This run uses the ASAP7 PDK with modified .lib files. The gates' delay, capacitance and power values were changed, so the results differ from those of the original ASAP7. The other PDK files (.lef, .gds, wire RC) are unchanged.

$ cat src/rtl/dmem_arbiter_if.sv
// Bus bundle between the two data-memory masters, the arbiter and memory.
// The arbiter takes the slave view; masters and memory take the master view.
interface dmem_arbiter_if #(
    parameter int DW = 32,
    parameter int AW = 32
);
    logic          cpu_req;
    logic          cpu_we;
    logic [AW-1:0] cpu_addr;
    logic [DW-1:0] cpu_wdata;
    logic          cpu_gnt;
    logic          cpu_rvalid;
    logic [DW-1:0] cpu_rdata;

    logic          dbg_req;
    logic          dbg_we;
    logic [AW-1:0] dbg_addr;
    logic [DW-1:0] dbg_wdata;
    logic          dbg_gnt;
    logic          dbg_rvalid;
    logic [DW-1:0] dbg_rdata;

    logic          mem_en;
    logic          mem_we;
    logic [AW-1:0] mem_addr;
    logic [DW-1:0] mem_wdata;
    logic [DW-1:0] mem_rdata;

    modport slave (
        input  cpu_req, cpu_we, cpu_addr, cpu_wdata,
        output cpu_gnt, cpu_rvalid, cpu_rdata,
        input  dbg_req, dbg_we, dbg_addr, dbg_wdata,
        output dbg_gnt, dbg_rvalid, dbg_rdata,
        output mem_en, mem_we, mem_addr, mem_wdata,
        input  mem_rdata
    );

    modport master (
        output cpu_req, cpu_we, cpu_addr, cpu_wdata,
        input  cpu_gnt, cpu_rvalid, cpu_rdata,
        output dbg_req, dbg_we, dbg_addr, dbg_wdata,
        input  dbg_gnt, dbg_rvalid, dbg_rdata,
        input  mem_en, mem_we, mem_addr, mem_wdata,
        output mem_rdata
    );
endinterface

$ cat src/rtl/dmem_arbiter.sv
// Data-memory arbiter: shares one memory port between the core and debug.
// Define ROUND_ROBIN_EN for round-robin ties; default is fixed cpu priority.
module dmem_arbiter #(
    parameter int DW      = 32,
    parameter int AW      = 32,
    parameter int MEM_LAT = 1
) (
    input logic           clk,
    input logic           reset,
    dmem_arbiter_if.slave bus
);

    localparam int CW = (MEM_LAT > 1) ? $clog2(MEM_LAT) : 1;

    localparam logic OWN_CPU = 1'b0;
    localparam logic OWN_DBG = 1'b1;

    typedef enum logic [1:0] {
        S_IDLE,
        S_ACCESS,
        S_WAIT,
        S_RESP
    } state_t;

    generate
        if (MEM_LAT < 1) begin : g_bad_lat
            $error("dmem_arbiter: MEM_LAT must be >= 1");
        end
    endgenerate

    state_t        state_q, state_d;
    logic          owner_q, owner_d;
    logic          we_q, we_d;
    logic [CW-1:0] cnt_q, cnt_d;

    logic          mem_en_q, mem_en_d;
    logic          mem_we_q, mem_we_d;
    logic [AW-1:0] mem_addr_q, mem_addr_d;
    logic [DW-1:0] mem_wdata_q, mem_wdata_d;

    logic          cpu_rvalid_q, cpu_rvalid_d;
    logic          dbg_rvalid_q, dbg_rvalid_d;
    logic [DW-1:0] cpu_rdata_q, cpu_rdata_d;
    logic [DW-1:0] dbg_rdata_q, dbg_rdata_d;

    logic          cpu_win;
    logic          dbg_win;

`ifdef ROUND_ROBIN_EN
    logic          last_q, last_d;
`endif

    // Pick at most one winner, only in IDLE and never while in reset
    always_comb begin
        cpu_win = 1'b0;
        dbg_win = 1'b0;
        if (state_q == S_IDLE && reset) begin
`ifdef ROUND_ROBIN_EN
            if (bus.cpu_req && bus.dbg_req) begin
                cpu_win = (last_q == OWN_DBG);
                dbg_win = (last_q == OWN_CPU);
            end else begin
                cpu_win = bus.cpu_req;
                dbg_win = bus.dbg_req;
            end
`else
            cpu_win = bus.cpu_req;
            dbg_win = bus.dbg_req && !bus.cpu_req;
`endif
        end
    end

    assign bus.cpu_gnt = cpu_win;
    assign bus.dbg_gnt = dbg_win;

    // Sequence one access: latch winner, strobe memory, wait, respond
    always_comb begin
        state_d      = state_q;
        owner_d      = owner_q;
        we_d         = we_q;
        cnt_d        = cnt_q;
        mem_en_d     = 1'b0;
        mem_we_d     = 1'b0;
        mem_addr_d   = mem_addr_q;
        mem_wdata_d  = mem_wdata_q;
        cpu_rvalid_d = 1'b0;
        dbg_rvalid_d = 1'b0;
        cpu_rdata_d  = cpu_rdata_q;
        dbg_rdata_d  = dbg_rdata_q;
`ifdef ROUND_ROBIN_EN
        last_d       = last_q;
`endif
        unique case (state_q)
            S_IDLE: begin
                if (cpu_win || dbg_win) begin
                    owner_d     = dbg_win ? OWN_DBG : OWN_CPU;
                    we_d        = dbg_win ? bus.dbg_we : bus.cpu_we;
                    mem_addr_d  = dbg_win ? bus.dbg_addr : bus.cpu_addr;
                    mem_wdata_d = dbg_win ? bus.dbg_wdata : bus.cpu_wdata;
                    mem_en_d    = 1'b1;
                    mem_we_d    = we_d;
                    state_d     = S_ACCESS;
`ifdef ROUND_ROBIN_EN
                    last_d      = dbg_win ? OWN_DBG : OWN_CPU;
`endif
                end
            end
            S_ACCESS: begin
                cnt_d   = CW'(MEM_LAT - 1);
                state_d = S_WAIT;
            end
            S_WAIT: begin
                if (cnt_q == '0) begin
                    if (!we_q) begin
                        if (owner_q == OWN_DBG) begin
                            dbg_rdata_d = bus.mem_rdata;
                        end else begin
                            cpu_rdata_d = bus.mem_rdata;
                        end
                    end
                    cpu_rvalid_d = (owner_q == OWN_CPU);
                    dbg_rvalid_d = (owner_q == OWN_DBG);
                    state_d      = S_RESP;
                end else begin
                    cnt_d = cnt_q - 1'b1;
                end
            end
            S_RESP: begin
                state_d = S_IDLE;
            end
            default: begin
                state_d = S_IDLE;
            end
        endcase
    end

    // State and registered outputs; reset abandons any in-flight access
    always_ff @(posedge clk or negedge reset) begin
        if (!reset) begin
            state_q      <= S_IDLE;
            owner_q      <= OWN_CPU;
            we_q         <= 1'b0;
            cnt_q        <= '0;
            mem_en_q     <= 1'b0;
            mem_we_q     <= 1'b0;
            mem_addr_q   <= '0;
            mem_wdata_q  <= '0;
            cpu_rvalid_q <= 1'b0;
            dbg_rvalid_q <= 1'b0;
            cpu_rdata_q  <= '0;
            dbg_rdata_q  <= '0;
`ifdef ROUND_ROBIN_EN
            last_q       <= OWN_DBG;
`endif
        end else begin
            state_q      <= state_d;
            owner_q      <= owner_d;
            we_q         <= we_d;
            cnt_q        <= cnt_d;
            mem_en_q     <= mem_en_d;
            mem_we_q     <= mem_we_d;
            mem_addr_q   <= mem_addr_d;
            mem_wdata_q  <= mem_wdata_d;
            cpu_rvalid_q <= cpu_rvalid_d;
            dbg_rvalid_q <= dbg_rvalid_d;
            cpu_rdata_q  <= cpu_rdata_d;
            dbg_rdata_q  <= dbg_rdata_d;
`ifdef ROUND_ROBIN_EN
            last_q       <= last_d;
`endif
        end
    end

    assign bus.mem_en     = mem_en_q;
    assign bus.mem_we     = mem_we_q;
    assign bus.mem_addr   = mem_addr_q;
    assign bus.mem_wdata  = mem_wdata_q;
    assign bus.cpu_rvalid = cpu_rvalid_q;
    assign bus.dbg_rvalid = dbg_rvalid_q;
    assign bus.cpu_rdata  = cpu_rdata_q;
    assign bus.dbg_rdata  = dbg_rdata_q;

endmodule

$ cat src/flat_wrapper.sv
// flat-port wrapper written by rule: the top's interface ports become plain ports
module dmem_arbiter_flat 
#(
    parameter int DW      = 32,
    parameter int AW      = 32,
    parameter int MEM_LAT = 1
)
  (clk, reset, bus_cpu_req, bus_cpu_we, bus_cpu_addr, bus_cpu_wdata, bus_cpu_gnt, bus_cpu_rvalid, bus_cpu_rdata, bus_dbg_req, bus_dbg_we, bus_dbg_addr, bus_dbg_wdata, bus_dbg_gnt, bus_dbg_rvalid, bus_dbg_rdata, bus_mem_en, bus_mem_we, bus_mem_addr, bus_mem_wdata, bus_mem_rdata);
  dmem_arbiter_if #(.DW(DW), .AW(AW)) bus_i ();
  input logic clk;
  input logic reset;
  input wire logic [$bits(bus_i.cpu_req)-1:0] bus_cpu_req;
  input wire logic [$bits(bus_i.cpu_we)-1:0] bus_cpu_we;
  input wire logic [$bits(bus_i.cpu_addr)-1:0] bus_cpu_addr;
  input wire logic [$bits(bus_i.cpu_wdata)-1:0] bus_cpu_wdata;
  output wire logic [$bits(bus_i.cpu_gnt)-1:0] bus_cpu_gnt;
  output wire logic [$bits(bus_i.cpu_rvalid)-1:0] bus_cpu_rvalid;
  output wire logic [$bits(bus_i.cpu_rdata)-1:0] bus_cpu_rdata;
  input wire logic [$bits(bus_i.dbg_req)-1:0] bus_dbg_req;
  input wire logic [$bits(bus_i.dbg_we)-1:0] bus_dbg_we;
  input wire logic [$bits(bus_i.dbg_addr)-1:0] bus_dbg_addr;
  input wire logic [$bits(bus_i.dbg_wdata)-1:0] bus_dbg_wdata;
  output wire logic [$bits(bus_i.dbg_gnt)-1:0] bus_dbg_gnt;
  output wire logic [$bits(bus_i.dbg_rvalid)-1:0] bus_dbg_rvalid;
  output wire logic [$bits(bus_i.dbg_rdata)-1:0] bus_dbg_rdata;
  output wire logic [$bits(bus_i.mem_en)-1:0] bus_mem_en;
  output wire logic [$bits(bus_i.mem_we)-1:0] bus_mem_we;
  output wire logic [$bits(bus_i.mem_addr)-1:0] bus_mem_addr;
  output wire logic [$bits(bus_i.mem_wdata)-1:0] bus_mem_wdata;
  input wire logic [$bits(bus_i.mem_rdata)-1:0] bus_mem_rdata;
  assign bus_i.cpu_req = bus_cpu_req;
  assign bus_i.cpu_we = bus_cpu_we;
  assign bus_i.cpu_addr = bus_cpu_addr;
  assign bus_i.cpu_wdata = bus_cpu_wdata;
  assign bus_cpu_gnt = bus_i.cpu_gnt;
  assign bus_cpu_rvalid = bus_i.cpu_rvalid;
  assign bus_cpu_rdata = bus_i.cpu_rdata;
  assign bus_i.dbg_req = bus_dbg_req;
  assign bus_i.dbg_we = bus_dbg_we;
  assign bus_i.dbg_addr = bus_dbg_addr;
  assign bus_i.dbg_wdata = bus_dbg_wdata;
  assign bus_dbg_gnt = bus_i.dbg_gnt;
  assign bus_dbg_rvalid = bus_i.dbg_rvalid;
  assign bus_dbg_rdata = bus_i.dbg_rdata;
  assign bus_mem_en = bus_i.mem_en;
  assign bus_mem_we = bus_i.mem_we;
  assign bus_mem_addr = bus_i.mem_addr;
  assign bus_mem_wdata = bus_i.mem_wdata;
  assign bus_i.mem_rdata = bus_mem_rdata;
  dmem_arbiter #(.DW(DW), .AW(AW), .MEM_LAT(MEM_LAT)) u_core (.clk(clk), .reset(reset), .bus(bus_i));
endmodule
$ cat config.mk
export PLATFORM = asap7
export DESIGN_NAME = dmem_arbiter_flat
export DESIGN_NICKNAME = d
export VERILOG_FILES = /design/src/rtl/dmem_arbiter_if.sv /design/src/rtl/dmem_arbiter.sv /design/src/flat_wrapper.sv
export SDC_FILE = /design/constraint.sdc
export NUM_CORES = 1
export LEC_CHECK = 0
export BUFFER_PORTS_ARGS = -buffer_cell BUFx2_ASAP7_75t_R
export CAP_MARGIN = 15
export CORE_UTILIZATION = 45
export CORNER = TC
export DETAILED_ROUTE_END_ITERATION = 16
export PLACE_DENSITY = 0.82
export SLEW_MARGIN = 30
export SYNTH_ARGS = -nofsm -noshare
export SYNTH_HDL_FRONTEND = slang
export SYNTH_SLANG_ARGS = --single-unit
export TC_NLDM_LIB_FILES = /design/modified/asap7sc7p5t_AO_RVT_TT_nldm_211120.lib /design/modified/asap7sc7p5t_INVBUF_RVT_TT_nldm_220122.lib /design/modified/asap7sc7p5t_OA_RVT_TT_nldm_211120.lib /design/modified/asap7sc7p5t_SIMPLE_RVT_TT_nldm_211120.lib /design/modified/asap7sc7p5t_SEQ_RVT_TT_nldm_220123.lib
$ cat constraint.sdc
# times in ps, capacitances in fF
create_clock -name clk -period 580 [get_ports clk]
set_clock_uncertainty 5 [all_clocks]
set_input_delay 87 -clock clk [delete_from_list [all_inputs] [get_ports clk]]
set_output_delay 87 -clock clk [all_outputs]
set_load 0.5 [all_outputs]
$ cat asap7_excerpts/config.mk
# From asap7/config.mk (excerpt)
# A value set with ?= is a default, which the design's own settings replace.
export DONT_USE_CELLS          = *x1p*_ASAP7* *xp*_ASAP7*
export DONT_USE_CELLS          += SDF* ICG*
export PLACE_DENSITY ?= 0.60
export MIN_ROUTING_LAYER       ?= M2
export MIN_CLK_ROUTING_LAYER   ?= M4
export MAX_ROUTING_LAYER       ?= M7
$ cat asap7_excerpts/tech.lef
# From asap7/lef/asap7_tech_1x_201209.lef (excerpt)
LAYER M2
  TYPE ROUTING ;
  DIRECTION HORIZONTAL ;
  WIDTH 0.018 ;
  PITCH 0.045 0.036 ;
END M2
LAYER M3
  TYPE ROUTING ;
  DIRECTION VERTICAL ;
  PITCH 0.036 ;
  WIDTH 0.018 ;
END M3
LAYER M4
  TYPE ROUTING ;
  DIRECTION HORIZONTAL ;
  PITCH 0.048 ;
  WIDTH 0.024 ;
END M4
LAYER M5
  TYPE ROUTING ;
  DIRECTION VERTICAL ;
  PITCH 0.048 ;
  WIDTH 0.024 ;
END M5
LAYER M6
  TYPE ROUTING ;
  DIRECTION HORIZONTAL ;
  PITCH 0.064 ;
  WIDTH 0.032 ;
END M6
LAYER M7
  TYPE ROUTING ;
  DIRECTION VERTICAL ;
  PITCH 0.064 ;
  WIDTH 0.032 ;
  TYPE ROUTING ;
  DIRECTION VERTICAL ;
END M7
# From asap7/lef/asap7sc7p5t_28_R_1x_220121a.lef (excerpt)
SITE asap7sc7p5t
  CLASS CORE ;
  SIZE 0.054 BY 0.270 ;
END asap7sc7p5t
$ cat asap7_excerpts/setRC.tcl
# From asap7/setRC.tcl (excerpt)
# kohm/um and fF/um, for estimates until the routed wires are extracted.
set_layer_rc -layer M2 -resistance 4.62311E-02 -capacitance 1.84542E-01
set_layer_rc -layer M3 -resistance 3.63251E-02 -capacitance 1.53955E-01
set_layer_rc -layer M4 -resistance 2.03083E-02 -capacitance 1.89434E-01
set_layer_rc -layer M5 -resistance 1.93005E-02 -capacitance 1.71593E-01
set_layer_rc -layer M6 -resistance 1.18619E-02 -capacitance 1.76146E-01
set_layer_rc -layer M7 -resistance 1.25311E-02 -capacitance 1.47030E-01
set_wire_rc -signal -resistance 3.23151E-02 -capacitance 1.73323E-01
set_wire_rc -clock -resistance 5.13971E-02 -capacitance 1.44549E-01
$ cat asap7_excerpts/modified/cells.lib
/* modified .lib (not the original values) */
/* An excerpt, not the whole library; the values are the modified ones that the flow read. Cells:
   for some kinds of gate, the type with the most instances after synthesis of the first run. Some
   cells of the worst setup path after synthesis of the first run are included. Some of that path's
   arcs have their delay table, with only the index points near the path's slews and loads. Further
   tables are examples, with their first few index points only. Units and nominal conditions, the
   same in each file, are given once. Other cells, attributes and tables are omitted. */
/* /design/modified/asap7sc7p5t_AO_RVT_TT_nldm_211120.lib (modified) */
library (asap7sc7p5t_AO_RVT_TT_nldm_211120) {
  delay_model : table_lookup;
  capacitive_load_unit (1,ff);
  leakage_power_unit : "1pW";
  time_unit : "1ps";
  voltage_unit : "1V";
  nom_voltage : 0.7;
  lu_table_template (delay_template_7x7_x1) {
    variable_1 : input_net_transition;
    variable_2 : total_output_net_capacitance;
  }
  power_lut_template (power_template_7x7_x1) {
    variable_1 : input_transition_time;
    variable_2 : total_output_net_capacitance;
  }
  cell (AO21x1_ASAP7_75t_R) {
    area : 0.08748;
    leakage_power () {
      value : 109.2;
    }
    pin (Y) {
      direction : output;
      function : "(A1 * A2) + (B)";
      timing () {
        related_pin : "A1";
        timing_sense : positive_unate;
        timing_type : combinational;
        cell_rise (delay_template_7x7_x1) {
          index_1 ("5, 10");
          index_2 ("0.72, 1.44");
          values ( \
            "17.8382, 21.3394", \
            "19.0235, 22.523" \
          );
        }
      }
      internal_power () {
        related_pin : "B";
        when : "(!A1 * !A2)";
        rise_power (power_template_7x7_x1) {
          index_1 ("5, 10, 20");
          index_2 ("0.72, 1.44");
          values ( \
            "0.132404, 0.137715", \
            "0.126955, 0.131965", \
            "0.121615, 0.125838" \
          );
        }
      }
    }
    pin (A1) {
      direction : input;
      capacitance : 0.617188;
    }
    pin (A2) {
      direction : input;
      capacitance : 0.632722;
    }
    pin (B) {
      direction : input;
      capacitance : 0.633518;
    }
  }
}
/* /design/modified/asap7sc7p5t_INVBUF_RVT_TT_nldm_220122.lib (modified) */
library (asap7sc7p5t_INVBUF_RVT_TT_nldm_211120) {
  lu_table_template (delay_template_7x7_x1) {
    variable_1 : input_net_transition;
    variable_2 : total_output_net_capacitance;
  }
  cell (BUFx2_ASAP7_75t_R) {
    area : 0.0729;
    leakage_power () {
      value : 154.161;
    }
    pin (Y) {
      direction : output;
      function : "A";
      timing () {
        related_pin : "A";
        timing_sense : positive_unate;
        timing_type : combinational;
        cell_rise (delay_template_7x7_x1) {
          index_1 ("10, 20, 40");
          index_2 ("2.88, 5.76, 11.52");
          values ( \
            "18.6676, 23.84, 33.5063", \
            "21.4326, 26.4895, 36.1535", \
            "26.0736, 31.1832, 40.8886" \
          );
        }
      }
    }
    pin (A) {
      direction : input;
      capacitance : 0.491537;
    }
  }
  cell (INVx1_ASAP7_75t_R) {
    area : 0.04374;
    leakage_power () {
      value : 64.9717;
    }
    pin (Y) {
      direction : output;
      function : "!A";
      timing () {
        related_pin : "A";
        timing_sense : negative_unate;
        timing_type : combinational;
        cell_rise (delay_template_7x7_x1) {
          index_1 ("10, 20, 40");
          index_2 ("0.72, 1.44, 2.88");
          values ( \
            "5.74158, 7.66649, 11.4265", \
            "7.65151, 10.0773, 13.9686", \
            "10.3553, 13.6611, 18.6358" \
          );
        }
      }
    }
    pin (A) {
      direction : input;
      capacitance : 0.669522;
    }
  }
}
/* /design/modified/asap7sc7p5t_OA_RVT_TT_nldm_211120.lib (modified) */
library (asap7sc7p5t_OA_RVT_TT_nldm_211120) {
  lu_table_template (delay_template_7x7_x1) {
    variable_1 : input_net_transition;
    variable_2 : total_output_net_capacitance;
  }
  power_lut_template (power_template_7x7_x1) {
    variable_1 : input_transition_time;
    variable_2 : total_output_net_capacitance;
  }
  cell (OA21x2_ASAP7_75t_R) {
    area : 0.10206;
    leakage_power () {
      value : 161.818;
    }
    pin (Y) {
      direction : output;
      function : "(A1 * B) + (A2 * B)";
      timing () {
        related_pin : "A1";
        timing_sense : positive_unate;
        timing_type : combinational;
        cell_rise (delay_template_7x7_x1) {
          index_1 ("5, 10");
          index_2 ("1.44, 2.88, 5.76");
          values ( \
            "17.0383, 20.0173, 25.1878", \
            "18.2668, 21.2438, 26.4079" \
          );
        }
      }
      internal_power () {
        related_pin : "B";
        when : "(!A1 * A2)";
        rise_power (power_template_7x7_x1) {
          index_1 ("5, 10");
          index_2 ("1.44, 2.88");
          values ( \
            "0.252299, 0.264491", \
            "0.24692, 0.258745" \
          );
        }
      }
    }
    pin (A1) {
      direction : input;
      capacitance : 0.532497;
    }
    pin (A2) {
      direction : input;
      capacitance : 0.561495;
    }
    pin (B) {
      direction : input;
      capacitance : 0.549748;
    }
  }
}
/* /design/modified/asap7sc7p5t_SIMPLE_RVT_TT_nldm_211120.lib (modified) */
library (asap7sc7p5t_SIMPLE_RVT_TT_nldm_211120) {
  lu_table_template (delay_template_7x7_x1) {
    variable_1 : input_net_transition;
    variable_2 : total_output_net_capacitance;
  }
  cell (AND3x1_ASAP7_75t_R) {
    area : 0.08748;
    leakage_power () {
      value : 91.6916;
    }
    pin (Y) {
      direction : output;
      function : "(A * B * C)";
    }
    pin (A) {
      direction : input;
      capacitance : 0.560267;
    }
    pin (B) {
      direction : input;
      capacitance : 0.525364;
    }
    pin (C) {
      direction : input;
      capacitance : 0.524675;
    }
  }
  cell (AND3x4_ASAP7_75t_R) {
    area : 0.20412;
    pin (Y) {
      direction : output;
      function : "(A * B * C)";
      timing () {
        related_pin : "C";
        timing_sense : positive_unate;
        timing_type : combinational;
        cell_rise (delay_template_7x7_x1) {
          index_1 ("5, 10, 20");
          index_2 ("2.88, 5.76");
          values ( \
            "32.7374, 37.6803", \
            "34.1613, 39.1144", \
            "36.5185, 41.4537" \
          );
        }
      }
    }
    pin (A) {
      direction : input;
      capacitance : 0.945165;
    }
    pin (B) {
      direction : input;
      capacitance : 0.905201;
    }
    pin (C) {
      direction : input;
      capacitance : 0.935551;
    }
  }
  cell (NAND2x1_ASAP7_75t_R) {
    area : 0.08748;
    leakage_power () {
      value : 93.0602;
    }
    pin (Y) {
      direction : output;
      function : "(!A) + (!B)";
      timing () {
        related_pin : "B";
        timing_sense : negative_unate;
        timing_type : combinational;
        cell_fall (delay_template_7x7_x1) {
          index_1 ("10, 20, 40, 80");
          index_2 ("0.72, 1.44, 2.88");
          values ( \
            "5.21199, 6.57568, 9.22528", \
            "6.53811, 8.38963, 11.3572", \
            "8.25837, 10.8155, 14.8269", \
            "10.2279, 13.6883, 19.2131" \
          );
        }
      }
    }
    pin (A) {
      direction : input;
      capacitance : 1.0694;
    }
    pin (B) {
      direction : input;
      capacitance : 1.06956;
    }
  }
  cell (OR4x1_ASAP7_75t_R) {
    area : 0.10206;
    leakage_power () {
      value : 153.671;
    }
    pin (Y) {
      direction : output;
      function : "(A) + (B) + (C) + (D)";
      timing () {
        related_pin : "A";
        timing_sense : positive_unate;
        timing_type : combinational;
        cell_rise (delay_template_7x7_x1) {
          index_1 ("5, 10, 20");
          index_2 ("0.72, 1.44");
          values ( \
            "12.2818, 15.0716", \
            "13.8242, 16.6008", \
            "16.4767, 19.255" \
          );
        }
      }
    }
    pin (A) {
      direction : input;
      capacitance : 0.548481;
    }
    pin (B) {
      direction : input;
      capacitance : 0.507707;
    }
    pin (C) {
      direction : input;
      capacitance : 0.503955;
    }
    pin (D) {
      direction : input;
      capacitance : 0.521853;
    }
  }
  cell (TIEHIx1_ASAP7_75t_R) {
    area : 0.04374;
    leakage_power () {
      value : 0.762845;
    }
    pin (H) {
      direction : output;
      function : "1";
    }
  }
  cell (XOR2x2_ASAP7_75t_R) {
    area : 0.16038;
    leakage_power () {
      value : 380.479;
    }
    pin (Y) {
      direction : output;
      function : "(A * !B) + (!A * B)";
      timing () {
        related_pin : "A";
        timing_sense : positive_unate;
        timing_type : combinational;
        when : "!B";
        cell_rise (delay_template_7x7_x1) {
          index_1 ("5, 10");
          index_2 ("1.44, 2.88");
          values ( \
            "23.2933, 27.2437", \
            "24.5131, 28.4608" \
          );
        }
      }
    }
    pin (A) {
      direction : input;
      capacitance : 0.773503;
    }
    pin (B) {
      direction : input;
      capacitance : 0.816506;
    }
  }
}
/* /design/modified/asap7sc7p5t_SEQ_RVT_TT_nldm_220123.lib (modified) */
library (asap7sc7p5t_SEQ_RVT_TT_nldm_220123) {
  lu_table_template (delay_template_7x7) {
    variable_1 : input_net_transition;
    variable_2 : total_output_net_capacitance;
  }
  power_lut_template (passive_power_template_7x1) {
    variable_1 : input_transition_time;
  }
  cell (DFFASRHQNx1_ASAP7_75t_R) {
    area : 0.37908;
    leakage_power () {
      value : 331.838;
    }
    pin (QN) {
      direction : output;
      function : "IQN";
      timing () {
        related_pin : "CLK";
        timing_sense : non_unate;
        timing_type : rising_edge;
        cell_rise (delay_template_7x7) {
          index_1 ("5, 10");
          index_2 ("0.72, 1.44, 2.88");
          values ( \
            "46.1574, 50.8253, 58.5014", \
            "47.7096, 52.376, 60.0574" \
          );
        }
      }
    }
    pin (CLK) {
      direction : input;
      capacitance : 0.425867;
      internal_power () {
        when : "(!D * !RESETN * !SETN * !QN)";
        rise_power (passive_power_template_7x1) {
          index_1 ("5, 10");
          values ( \
            "0.408531, 0.404085" \
          );
        }
      }
    }
    pin (D) {
      direction : input;
      capacitance : 0.516745;
    }
    pin (RESETN) {
      direction : input;
      capacitance : 0.680607;
    }
    pin (SETN) {
      direction : input;
      capacitance : 0.993094;
    }
    ff (IQN,IQNN) {
      clear : "!SETN";
      clocked_on : "CLK";
      next_state : "!D";
      preset : "!RESETN";
    }
  }
}
The following results are with the modified .lib, not the original.
Word level (Yosys, flattened, before mapping)
Cells that the tools add are included.
{"block": "totals", "ff_bits": 137, "latchBits": 0, "mem_bits_rw": 0, "romBits": 0, "input_bits": 166, "elab_cells": 50, "n_memories": 0}
{"block": "op_classes", "add_sub_neg": 1, "mul": 0, "n_div": 0, "magnitude_cmp": 0, "n_eq_ne": 5, "shifts": 0, "n_mux": 19, "bitwise": 3, "reduce_logical": 10}
{"cell": "$mux 32", "count": 2}
{"cell": "$mux 1", "count": 13}
{"cell": "$pmux 2 s4", "count": 1}
{"cell": "$reduce_and 4->1", "count": 2}
{"cell": "$eq 2x2->1 const B", "count": 2}
{"cell": "$mux 2", "count": 2}
{"cell": "$ne 2x2->1 const B", "count": 2}
{"cell": "$reduce_and 2->1", "count": 2}
{"cell": "$not 1->1", "count": 3}
{"cell": "$eq 2x1->1 const B", "count": 1}
{"cell": "$logic_and 1x1->1", "count": 2}
{"cell": "$logic_not 2->1", "count": 1}
{"cell": "$pmux 1 s2", "count": 1}
{"cell": "$reduce_bool 2->1", "count": 1}
{"cell": "$logic_not 1->1", "count": 1}
{"cell": "$logic_or 1x1->1", "count": 1}
{"cell": "$sub 1x1->1 const B", "count": 1}

Longest topological paths before layout
Gate-level depths: netlist of the first run.
{"block": "logic_depth", "depth_word": 6, "mapped_depth": 5, "ltp_nobuf": 4}

Worst setup path before layout of the first run
OpenSTA, ideal clock, no wires.
{"block": "synth_timing", "path_type": "input to output", "startpoint": "input reset", "endpoint": "output bus_cpu_gnt", "arrival_time_ps": 162.6, "setup_slack_ps": 325.4, "stages": 4, "cell_sequence": "AND3x4 > BUFx2 > NAND2x1 > INVx1"}
{"block": "synth_via", "elab_chain_len": 2}
{"element": "from (decl)", "line_no": "flat_wrapper.sv:11", "rtl": "input logic reset;"}
{"element": "$logic_and 1x1->1", "line_no": "dmem_arbiter.sv:57", "rtl": "if (state_q == S_IDLE && reset) begin"}
{"element": "$mux 1", "line_no": "dmem_arbiter.sv:57"}
{"element": "to (decl)", "line_no": "flat_wrapper.sv:16", "rtl": "output wire logic [$bits(bus_i.cpu_gnt)-1:0] bus_cpu_gnt;"}
Every way passes these cells.

Final worst setup path of the first run
{"block": "layout_timing", "startpoint": "input bus_cpu_req", "endpoint": "output bus_dbg_gnt"}
{"block": "layout_via", "elab_chain_len": 3}
{"element": "from (decl)", "line_no": "flat_wrapper.sv:12", "rtl": "input wire logic [$bits(bus_i.cpu_req)-1:0] bus_cpu_req;"}
{"element": "$logic_not 1->1", "line_no": "dmem_arbiter.sv:68", "rtl": "dbg_win = bus.dbg_req && !bus.cpu_req;"}
{"element": "$logic_and 1x1->1", "line_no": "dmem_arbiter.sv:68"}
{"element": "$mux 1", "line_no": "dmem_arbiter.sv:57"}
{"element": "to (decl)", "line_no": "flat_wrapper.sv:23", "rtl": "output wire logic [$bits(bus_i.dbg_gnt)-1:0] bus_dbg_gnt;"}
Every way passes these cells.

Cells and area after synthesis of the first run, for the excerpt's cell types
{"cell": "INVx1", "count": 139, "total_area_um2": 6.080}
{"cell": "DFFASRHQNx1", "count": 136, "total_area_um2": 51.555}
{"cell": "AO21x1", "count": 116, "total_area_um2": 10.148}
{"cell": "OA21x2", "count": 67, "total_area_um2": 6.838}
{"cell": "AND3x1", "count": 67, "total_area_um2": 5.861}
{"cell": "BUFx2", "count": 59, "total_area_um2": 4.301}
{"cell": "AND3x4", "count": 2, "total_area_um2": 0.408}
{"cell": "OR4x1", "count": 2, "total_area_um2": 0.204}
{"cell": "NAND2x1", "count": 2, "total_area_um2": 0.175}
{"cell": "XOR2x2", "count": 1, "total_area_um2": 0.160}
{"cell": "TIEHIx1", "count": 1, "total_area_um2": 0.044}
{"cell": "other types (8)", "count": 168, "total_area_um2": 25.646}
{"cell": "total", "count": 760, "total_area_um2": 111.420}

Worst setup path after synthesis of the first run, arc by arc
OpenSTA, ideal clock, no wires.
{"block": "synth_path_start", "path_type": "input to output", "input_arrival_ps": 87.0}
{"cell": "AND3x4", "pins": "C to Y", "edge_in_out": "rise to rise", "in_slew_ps": 0.0, "fanout": 5, "load_cap_fF": 4.09, "arc_delay_ps": 33.4, "t_out_ps": 120.4}
{"cell": "BUFx2", "pins": "A to Y", "edge_in_out": "rise to rise", "in_slew_ps": 20.8, "fanout": 10, "load_cap_fF": 6.62, "arc_delay_ps": 28.1, "t_out_ps": 148.5}
{"cell": "NAND2x1", "pins": "B to Y", "edge_in_out": "rise to fall", "in_slew_ps": 27.5, "fanout": 2, "load_cap_fF": 1.30, "arc_delay_ps": 8.9, "t_out_ps": 157.4}
{"cell": "INVx1", "pins": "A to Y", "edge_in_out": "fall to rise", "in_slew_ps": 10.3, "fanout": 1, "load_cap_fF": 0.50, "arc_delay_ps": 5.2, "t_out_ps": 162.6}
{"block": "synth_capture", "arrival_time_ps": 162.6, "required_time_ps": 488.0, "setup_slack_ps": 325.4}

The following results are with the modified .lib, not the original.
==> results.tsv, run 1 <==
metric	value	unit
status	finished clean	
startpoint_type	input port	
yosysTopAreaCell	DFFASRHQNx1	
n_antenna_cell	0	
final_nets	1315	
cts_resized	0	
multiInputGateArea	47.0	um^2
h-tree-depth	4	
clk_pin_slew	12	ps
gp_congestion	0.566	
cts_buffers	17	
cts-root-buf	BUFx4	
fillers	1184	
crit_arrival	342	ps
drt-pass1-iter-count	4	
netlist_area	111	um^2
grt_usage	0.109	
synth.yosys.seq_area_share	0.463	
fin_crit_sh	0.749	
hold_slack	22.6	ps
wirelength	2900	um
die_h	17.7	um
synth_area_per_cell	0.147	um^2
holdBufCountCts	0	
clkSinkCount	136	
hold_violations	0	
combPwrFrac	0.425	
drc	0	
final_layout_size_suffix_gt1_frac	0.430	
setup_viol	0	
maxSlewViolCount	0	
cts_tree	done	
synth-warning-count	1	
cts_buffer_depth	2	
dieArea	315	um^2
intPower	1380	uW
die_x	17.7	um
crit_path_max_fanout	67	
dp_hpwl	2010	um
first_iter_violations	379	
synth.distinct_cells	19	
clkPwrFrac	0.166	
relSlewSlack	0.350	
worst_ep_required_time	488	ps
design.portCount	300	
grt_pass1_wl	4440	um
fmax	2.30	GHz
cap_viol_max_count	0	
io_buffer_count	299	
grt_pass1_vias	8584	
tightest_slew	208	ps
grt_max_degree	137	
post_drt_wl_per_cell	2.27	um
core	241	um^2
num_vias	9219	
rsz0062_at_grt	false	
seq_area	51.6	um^2
period_needed	434	ps
insertion_delay	66	ps
switching_power	489	uW
irDropWorstVdd	5.05	mV
power_density	13000	mW/mm^2
viasPerCell	7.22	
crit_type	in -> out	
swShare	0.262	
postRouteAntennaNets	0	
synth_seq_cells	136	
cts_setup_buffers	0	
synth.top_cell.area_share	0.463	
start_util	0.462	
yosys-top-cells-area	DFFASRHQNx1, OA31x2, AO21x1	
power.share.sequential	0.409	
endpoint_kind	output pin	
overflow	0	
fin_tns_setup	0	ps
hold_class	in -> async	
p_leak	0.101	uW
synthCells	760	
rows	57	
area_growth	29.2	%
[cells in the mapped netlist]
library cell / number
AND3x1: 67
AND3x4: 2
AND5x1: 64
AO21x1: 116
AO21x2: 14
BUFx2: 59
BUFx3: 16
BUFx4f: 1
BUFx6f: 6
DFFASRHQNx1: 136
INVx1: 139
INVx2: 1
NAND2x1: 2
OA21x2: 67
OA31x2: 65
OR2x2: 1
OR4x1: 2
TIEHIx1: 1
XOR2x2: 1
[placed cells by master, fill, tap and decap left out, drive strengths merged]
master / instances
AND3: 69
INV: 151
BUF: 336
TIEHI: 136
OA31: 65
OA21: 67
CKINVDC: 2
OR4: 2
NAND2: 2
DFFASRHQN: 136
AND5: 64
AO21: 130
XOR2: 1
OR2: 1
[worst paths after layout]
check | startpoint | end | slack, ps | depth (start not counted)
worst max-delay path | bus_cpu_req | bus_dbg_gnt | 146 | 6
worst min-delay path | reset | u_core.state_q[1]$_DFFE_PN0P_ | 23 | 2
worst max register to register | u_core.state_q[1]$_DFFE_PN0P_ | u_core.bus.mem_addr[0]$_DFFE_PN0P_ | 227 | 4
worst min register to register | u_core.bus.cpu_rdata[26]$_DFFE_PN0P_ | u_core.bus.cpu_rdata[26]$_DFFE_PN0P_ | 57 | 2
max in group asynchronous | reset | u_core.bus.mem_wdata[20]$_DFFE_PN0P_ | 440 | 4
min in group clk | bus_cpu_addr[19] | u_core.bus.mem_addr[19]$_DFFE_PN0P_ | 44 | 3
[kinds of logic after synthesis]
group                     share of synthesized area
AOI/OAI and AO/OA                             0.293
xor gates and xnor gates                    0.00144
buffers and inverters                         0.115
DFF                                           0.463
other                                      0.000393
and+or+nand+nor                               0.127
[layout make-up]
class	count	area share
Sequential cell	136	0.358
Multi-Input combinational cell	401	0.327
Timing Repair Buffer	317	0.169
Inverter	140	0.0427
Tie cell	136	0.0413
Clock buffer	19	0.0279
Tap cell	114	0.0231
Clock inverter	13	0.0117
[state kept, by name (all words and copies together) (netlist names)]
| name | cells |
|---|---|
| u_core.bus.dbg_rdata | 32 |
| u_core.we_q | 1 |
| u_core.state_q | 2 |
| u_core.bus.mem_addr | 32 |
| u_core.bus.mem_en | 1 |
| u_core.bus.cpu_rdata | 32 |
| u_core.bus.mem_we | 1 |
| u_core.bus.dbg_rvalid | 1 |
| u_core.bus.mem_wdata | 32 |
| u_core.bus.cpu_rvalid | 1 |
| u_core.owner_q | 1 |
[layer usage]
layer	GRT usage	up-vias	wire [um]
M1	-	3302	-
M2	0.238	4865	942
M3	0.200	896	1310
M6	0	0	0
M5	0.0341	0	130
M4	0.0688	156	516
M7	0	-	0
[metrics by stage]
step | instance area [um^2] | setup slack [ps] | power (uW) | util | instances
4_1_cts | 143 | 162 | 1870 | 0.594 | 1274
3_5_place_dp | 138 | 162 | 1560 | 0.571 | 1242
5_1_grt | 144 | 141 | 1910 | 0.597 | 1276
3_3_place_gp | 137 | 162 | 1550 | 0.568 | 1237
2_1_floorplan | 117 | 325 | 1350 | - | 895
6_report | 144 | 146 | 1860 | 0.597 | 1276
[power by group through the flow]
| stage | Combinational [uW] | Sequential [uW] | Clock [uW] |
|---|---|---|---|
| finish | 793 | 762 | 309 |
| floorplan | 592 | 760 | 0 |
| global placement | 777 | 769 | 0 |
| CTS | 793 | 763 | 311 |
| global route | 826 | 768 | 321 |
| detailed placement | 790 | 771 | 0 |
[worst max-delay path, cell delays in order]
cell,delay (ps)
BUFx2,13
BUFx3,64
INVx1,13
BUFx3,52
AND3x4,65
BUFx2,17
Note: power is estimated with default switching activity, not from simulation.
==> inputs of run 2 (changes only) <==
==> constraint.sdc (replaced) <==
# times in ps, capacitances in fF
create_clock -name clk -period 410 [get_ports clk]
set_clock_uncertainty 5 [all_clocks]
set_input_delay 61.5 -clock clk [delete_from_list [all_inputs] [get_ports clk]]
set_output_delay 61.5 -clock clk [all_outputs]
set_load 0.5 [all_outputs]
The following results are with the modified .lib, not the original.
==> results.tsv, run 2 (same netlist as run 1, synthesis figures left out) <==
metric	value	unit
n_antenna_cell	0	
cts_buffers	17	
postRouteAntennaNets	0	
final_layout_size_suffix_gt1_frac	0.429	
core	241	um^2
grt_pass1_vias	8547	
fmax	2.92	GHz
power_density	18400	mW/mm^2
drc	0	
crit_path_max_fanout	32	
crit_arrival	275	ps
io_buffer_count	299	
cap_viol_max_count	0	
startpoint_type	flop	
insertion_delay	66	ps
cts_buffer_depth	2	
fin_crit_sh	0.834	
final_cell_mix	BUFx2, INVx1, DFFASRHQNx1, TIEHIx1, AO21x1	
reg2reg_slack	106	ps
final_nets	1313	
cts_tree	done	
status	finished clean	
die_h	17.7	um
final_area	143	um^2
clk_pin_slew	13	ps
viasPerCell	7.08	
dieArea	315	um^2
grt_pass1_wl	4470	um
rsz0062_at_grt	false	
h-tree-depth	4	
fin_tns_setup	0	ps
dp_hpwl	2040	um
rr_worst_depth	4	
first_iter_violations	196	
start_util	0.462	
irDropWorstVdd	6.49	mV
crit_type	reg -> out	
place_area	137	um^2
cts_setup_buffers	0	
design.portCount	300	
clkSinkCount	136	
maxSlewViolCount	0	
hold_class	in -> reg	
worst_ep_required_time	344	ps
min_delay_path_depth	3	
die_x	17.7	um
wirelength	2910	um
cts_resized	0	
drt-pass1-iter-count	4	
period_needed	342	ps
power	2630	uW
endpoint_kind	output pin	
p_leak	0.0990	uW
holdBufCountCts	0	
hold_violations	0	
post_drt_wl_per_cell	2.29	um
overflow	0	
cts-root-buf	BUFx4	
setup_viol	0	
relSlewSlack	0.362	
grt_max_degree	137	
gp_congestion	0.560	
grt_usage	0.110	
num_vias	9017	
rows	57	
layout.cells.most_common	BUFx2	
tightest_slew	204	ps
area_growth	28.0	%
## run 2: cell types whose count changed in the layout (fill, tap and decap cells not counted), sizes merged
cell     delta
INV         -3
BUF         +2
CKINVDC     -2
## run 2: final timing paths
path / startpoint / end
worst max-delay path: u_core.state_q[1]$_DFFE_PN0P_ / bus_dbg_gnt
worst min-delay path: bus_cpu_addr[19] / u_core.bus.mem_addr[19]$_DFFE_PN0P_
worst max register to register: u_core.state_q[1]$_DFFE_PN0P_ / u_core.bus.mem_wdata[24]$_DFFE_PN0P_
worst min register to register: u_core.bus.cpu_rdata[17]$_DFFE_PN0P_ / u_core.bus.cpu_rdata[17]$_DFFE_PN0P_
max in group asynchronous: reset / u_core.bus.mem_wdata[8]$_DFFE_PN0P_
min in group asynchronous: reset / u_core.bus.cpu_rdata[29]$_DFFE_PN0P_
## run 2: area by class of cell
| class | count | area (um^2) |
|---|---|---|
| clock buffers | 23 | 4.65 |
| clock inverters | 8 | 0.612 |
| fillers | 1236 | 98.3 |
| inverters | 140 | 6.14 |
| multi-input cells | 401 | 47.0 |
| flip-flops and latches | 136 | 51.6 |
| well taps | 114 | 3.32 |
| tie cells | 136 | 5.95 |
| repair buffers | 315 | 23.4 |
## run 2: per-stage QoR
| step | hold WS (ps) | util | std cells | worst slack, ps |
|---|---|---|---|---|
| finish | 19.6 | 0.592 | 1273 | 68.1 |
| global route | 15.4 | 0.592 | 1273 | 53.8 |
| CTS | 17.8 | 0.592 | 1273 | 62.8 |
| detailed placement | 57.3 | 0.570 | 1242 | 104 |
| global placement | 57.1 | 0.570 | 1242 | 108 |
| floorplan | 37.5 | - | 895 | 190 |
## run 2: metal layers
| metal | share of wire | track usage | wire [um] | vias up |
|---|---|---|---|---|
| M7 | 0 | 0 | 0 | - |
| M6 | 0 | 0 | 0 | 0 |
| M5 | 0.050 | 0.0373 | 146 | 2 |
| M4 | 0.16 | 0.0641 | 470 | 153 |
| M3 | 0.45 | 0.203 | 1320 | 785 |
| M2 | 0.33 | 0.241 | 973 | 4780 |
| M1 | - | - | - | 3297 |
## run 2: worst max-delay path, stage by stage, from the launching register on
cell	delay, ps
DFFASRHQNx1	69
AND3x4	65
AND3x4	55
BUFx2	18
## run 2: where the power goes
part	switching [uW]	internal, uW	total [uW]	leakage (uW)
Combinational	454	668	1120	0.0629
Sequential	58.7	1010	1070	0.0274
Clock	155	284	439	0.00869
==> inputs of run 3 (changes only) <==
==> constraint.sdc (replaced) <==
# times in ps, capacitances in fF
create_clock -name clk -period 330 [get_ports clk]
set_clock_uncertainty 5 [all_clocks]
set_input_delay 49.5 -clock clk [delete_from_list [all_inputs] [get_ports clk]]
set_output_delay 49.5 -clock clk [all_outputs]
set_load 0.5 [all_outputs]
The following results are with the modified .lib, not the original.
==> results.tsv, run 3 (same netlist as run 1, synthesis figures left out) <==
metric	value	unit
holdBufCountCts	0	
final_core_util	0.597	
startpoint_type	flop	
power_density	22900	mW/mm^2
clk_pin_slew	14	ps
relSlewSlack	0.520	
cts_setup_buffers	0	
postRouteAntennaNets	0	
power	3300	uW
wl_m3	1370	um
viasPerCell	7.22	
m4_length	462	um
clkSinkCount	136	
tightest_slew	154	ps
post_drt_wl_per_cell	2.30	um
core	241	um^2
first_iter_violations	209	
endpoint_kind	output pin	
layout.cells.most_common	BUFx2	
final_cell_mix	BUFx2, INVx1, DFFASRHQNx1, TIEHIx1, AO21x1	
design.portCount	300	
rows	57	
wirelength	2950	um
start_util	0.462	
cts_tree	done	
status	finished clean	
num_vias	9229	
hold_slack	3.39	ps
fmax	3.09	GHz
fillers	1262	
irDropWorstVdd	8.08	mV
grt_pass1_vias	8526	
p_leak	0.101	uW
hold_violations	0	
cap_viol_max_count	0	
highest_layer	M5	
grt_pass1_wl	4450	um
fin_tns_setup	0	ps
setup_viol	0	
crit_arrival	269	ps
drc	0	
cts-root-buf	BUFx4	
dieArea	315	um^2
h-tree-depth	4	
final_layout_size_suffix_gt1_frac	0.431	
cts_buffers	17	
hold_class	in -> async	
cts_resized	0	
final_nets	1317	
io_buffer_count	299	
dp_hpwl	2070	um
area_growth	29.2	%
reg2reg_slack	28	ps
drt-pass1-iter-count	4	
overflow	0	
grt_usage	0.109	
gp_congestion	0.568	
period_needed	324	ps
n_antenna_cell	0	
rsz0062_at_grt	false	
crit_path_max_fanout	11	
cts_buffer_depth	2	
die_x	17.7	um
die_h	17.7	um
insertion_delay	66	ps
maxSlewViolCount	0	
crit_type	reg -> out	
fin_crit_sh	0.981	
grt_max_degree	137	
worst_ep_required_time	276	ps
drt-m2-wl	985	um
==> run 3: cell count changes in the layout (fill, tap and decap cells not counted) <==
cell          change
INVx5             +5
BUFx16f           +1
CKINVDCx5p33      +2
INVx2             -2
BUFx3             +2
AND3x2            +1
BUFx2             -2
INVx3             -3
INVx4             +2
BUFx8             -1
==> run 3: final timing paths <==
check	from	to	cells after the start
min in group clk	bus_cpu_wdata[4]	u_core.bus.mem_wdata[4]$_DFFE_PN0P_	3
worst max register to register	u_core.state_q[1]$_DFFE_PN0P_	u_core.bus.mem_addr[1]$_DFFE_PN0P_	4
worst min-delay path	reset	u_core.bus.dbg_rdata[26]$_DFFE_PN0P_	2
worst min register to register	u_core.bus.cpu_rdata[18]$_DFFE_PN0P_	u_core.bus.cpu_rdata[18]$_DFFE_PN0P_	2
worst max-delay path	u_core.state_q[1]$_DFFE_PN0P_	bus_dbg_gnt	3
max in group asynchronous	reset	u_core.bus.mem_wdata[12]$_DFFE_PN0P_	3
==> run 3: report_power, final <==
group | internal [uW] | leakage [uW] | switching [uW] | total (uW)
clock network | 347 | 0.00927 | 220 | 567
logic | 839 | 0.0639 | 567 | 1410
registers | 1250 | 0.0274 | 77.3 | 1330
total | 2440 | 0.101 | 864 | 3300
==> run 3: area by class of cell <==
cell class / count / area, um^2 / area share
Timing Repair Buffer: 318 / 23.9 / 0.166
Multi-Input combinational cell: 402 / 47.1 / 0.327
Tap cell: 114 / 3.32 / 0.0231
Clock inverter: 12 / 1.60 / 0.0111
Inverter: 140 / 6.14 / 0.0426
Sequential cell: 136 / 51.6 / 0.358
Clock buffer: 20 / 4.33 / 0.0301
Tie cell: 136 / 5.95 / 0.0413
==> run 3: through the flow <==
step,cell area [um^2],cells,setup WS (ps)
after global routing,144,1278,0.418
after CTS,144,1276,7.50
after global placement,138,1244,52.8
after floorplan,117,895,117
after detailed placement,138,1244,49.9
final,144,1278,6.34
==> run 3: critical path: stages, from the launching register on <==
cell	delay, ps
DFFASRHQNx1	78
AND3x4	62
AND3x4	43
BUFx2	17
==> run 3: layer usage <==
layer,vias to the layer above,global-route usage
M6,0,0
M5,0,0.0332
M3,853,0.204
M1,3308,-
M4,155,0.0586
M2,4913,0.242
M7,-,0
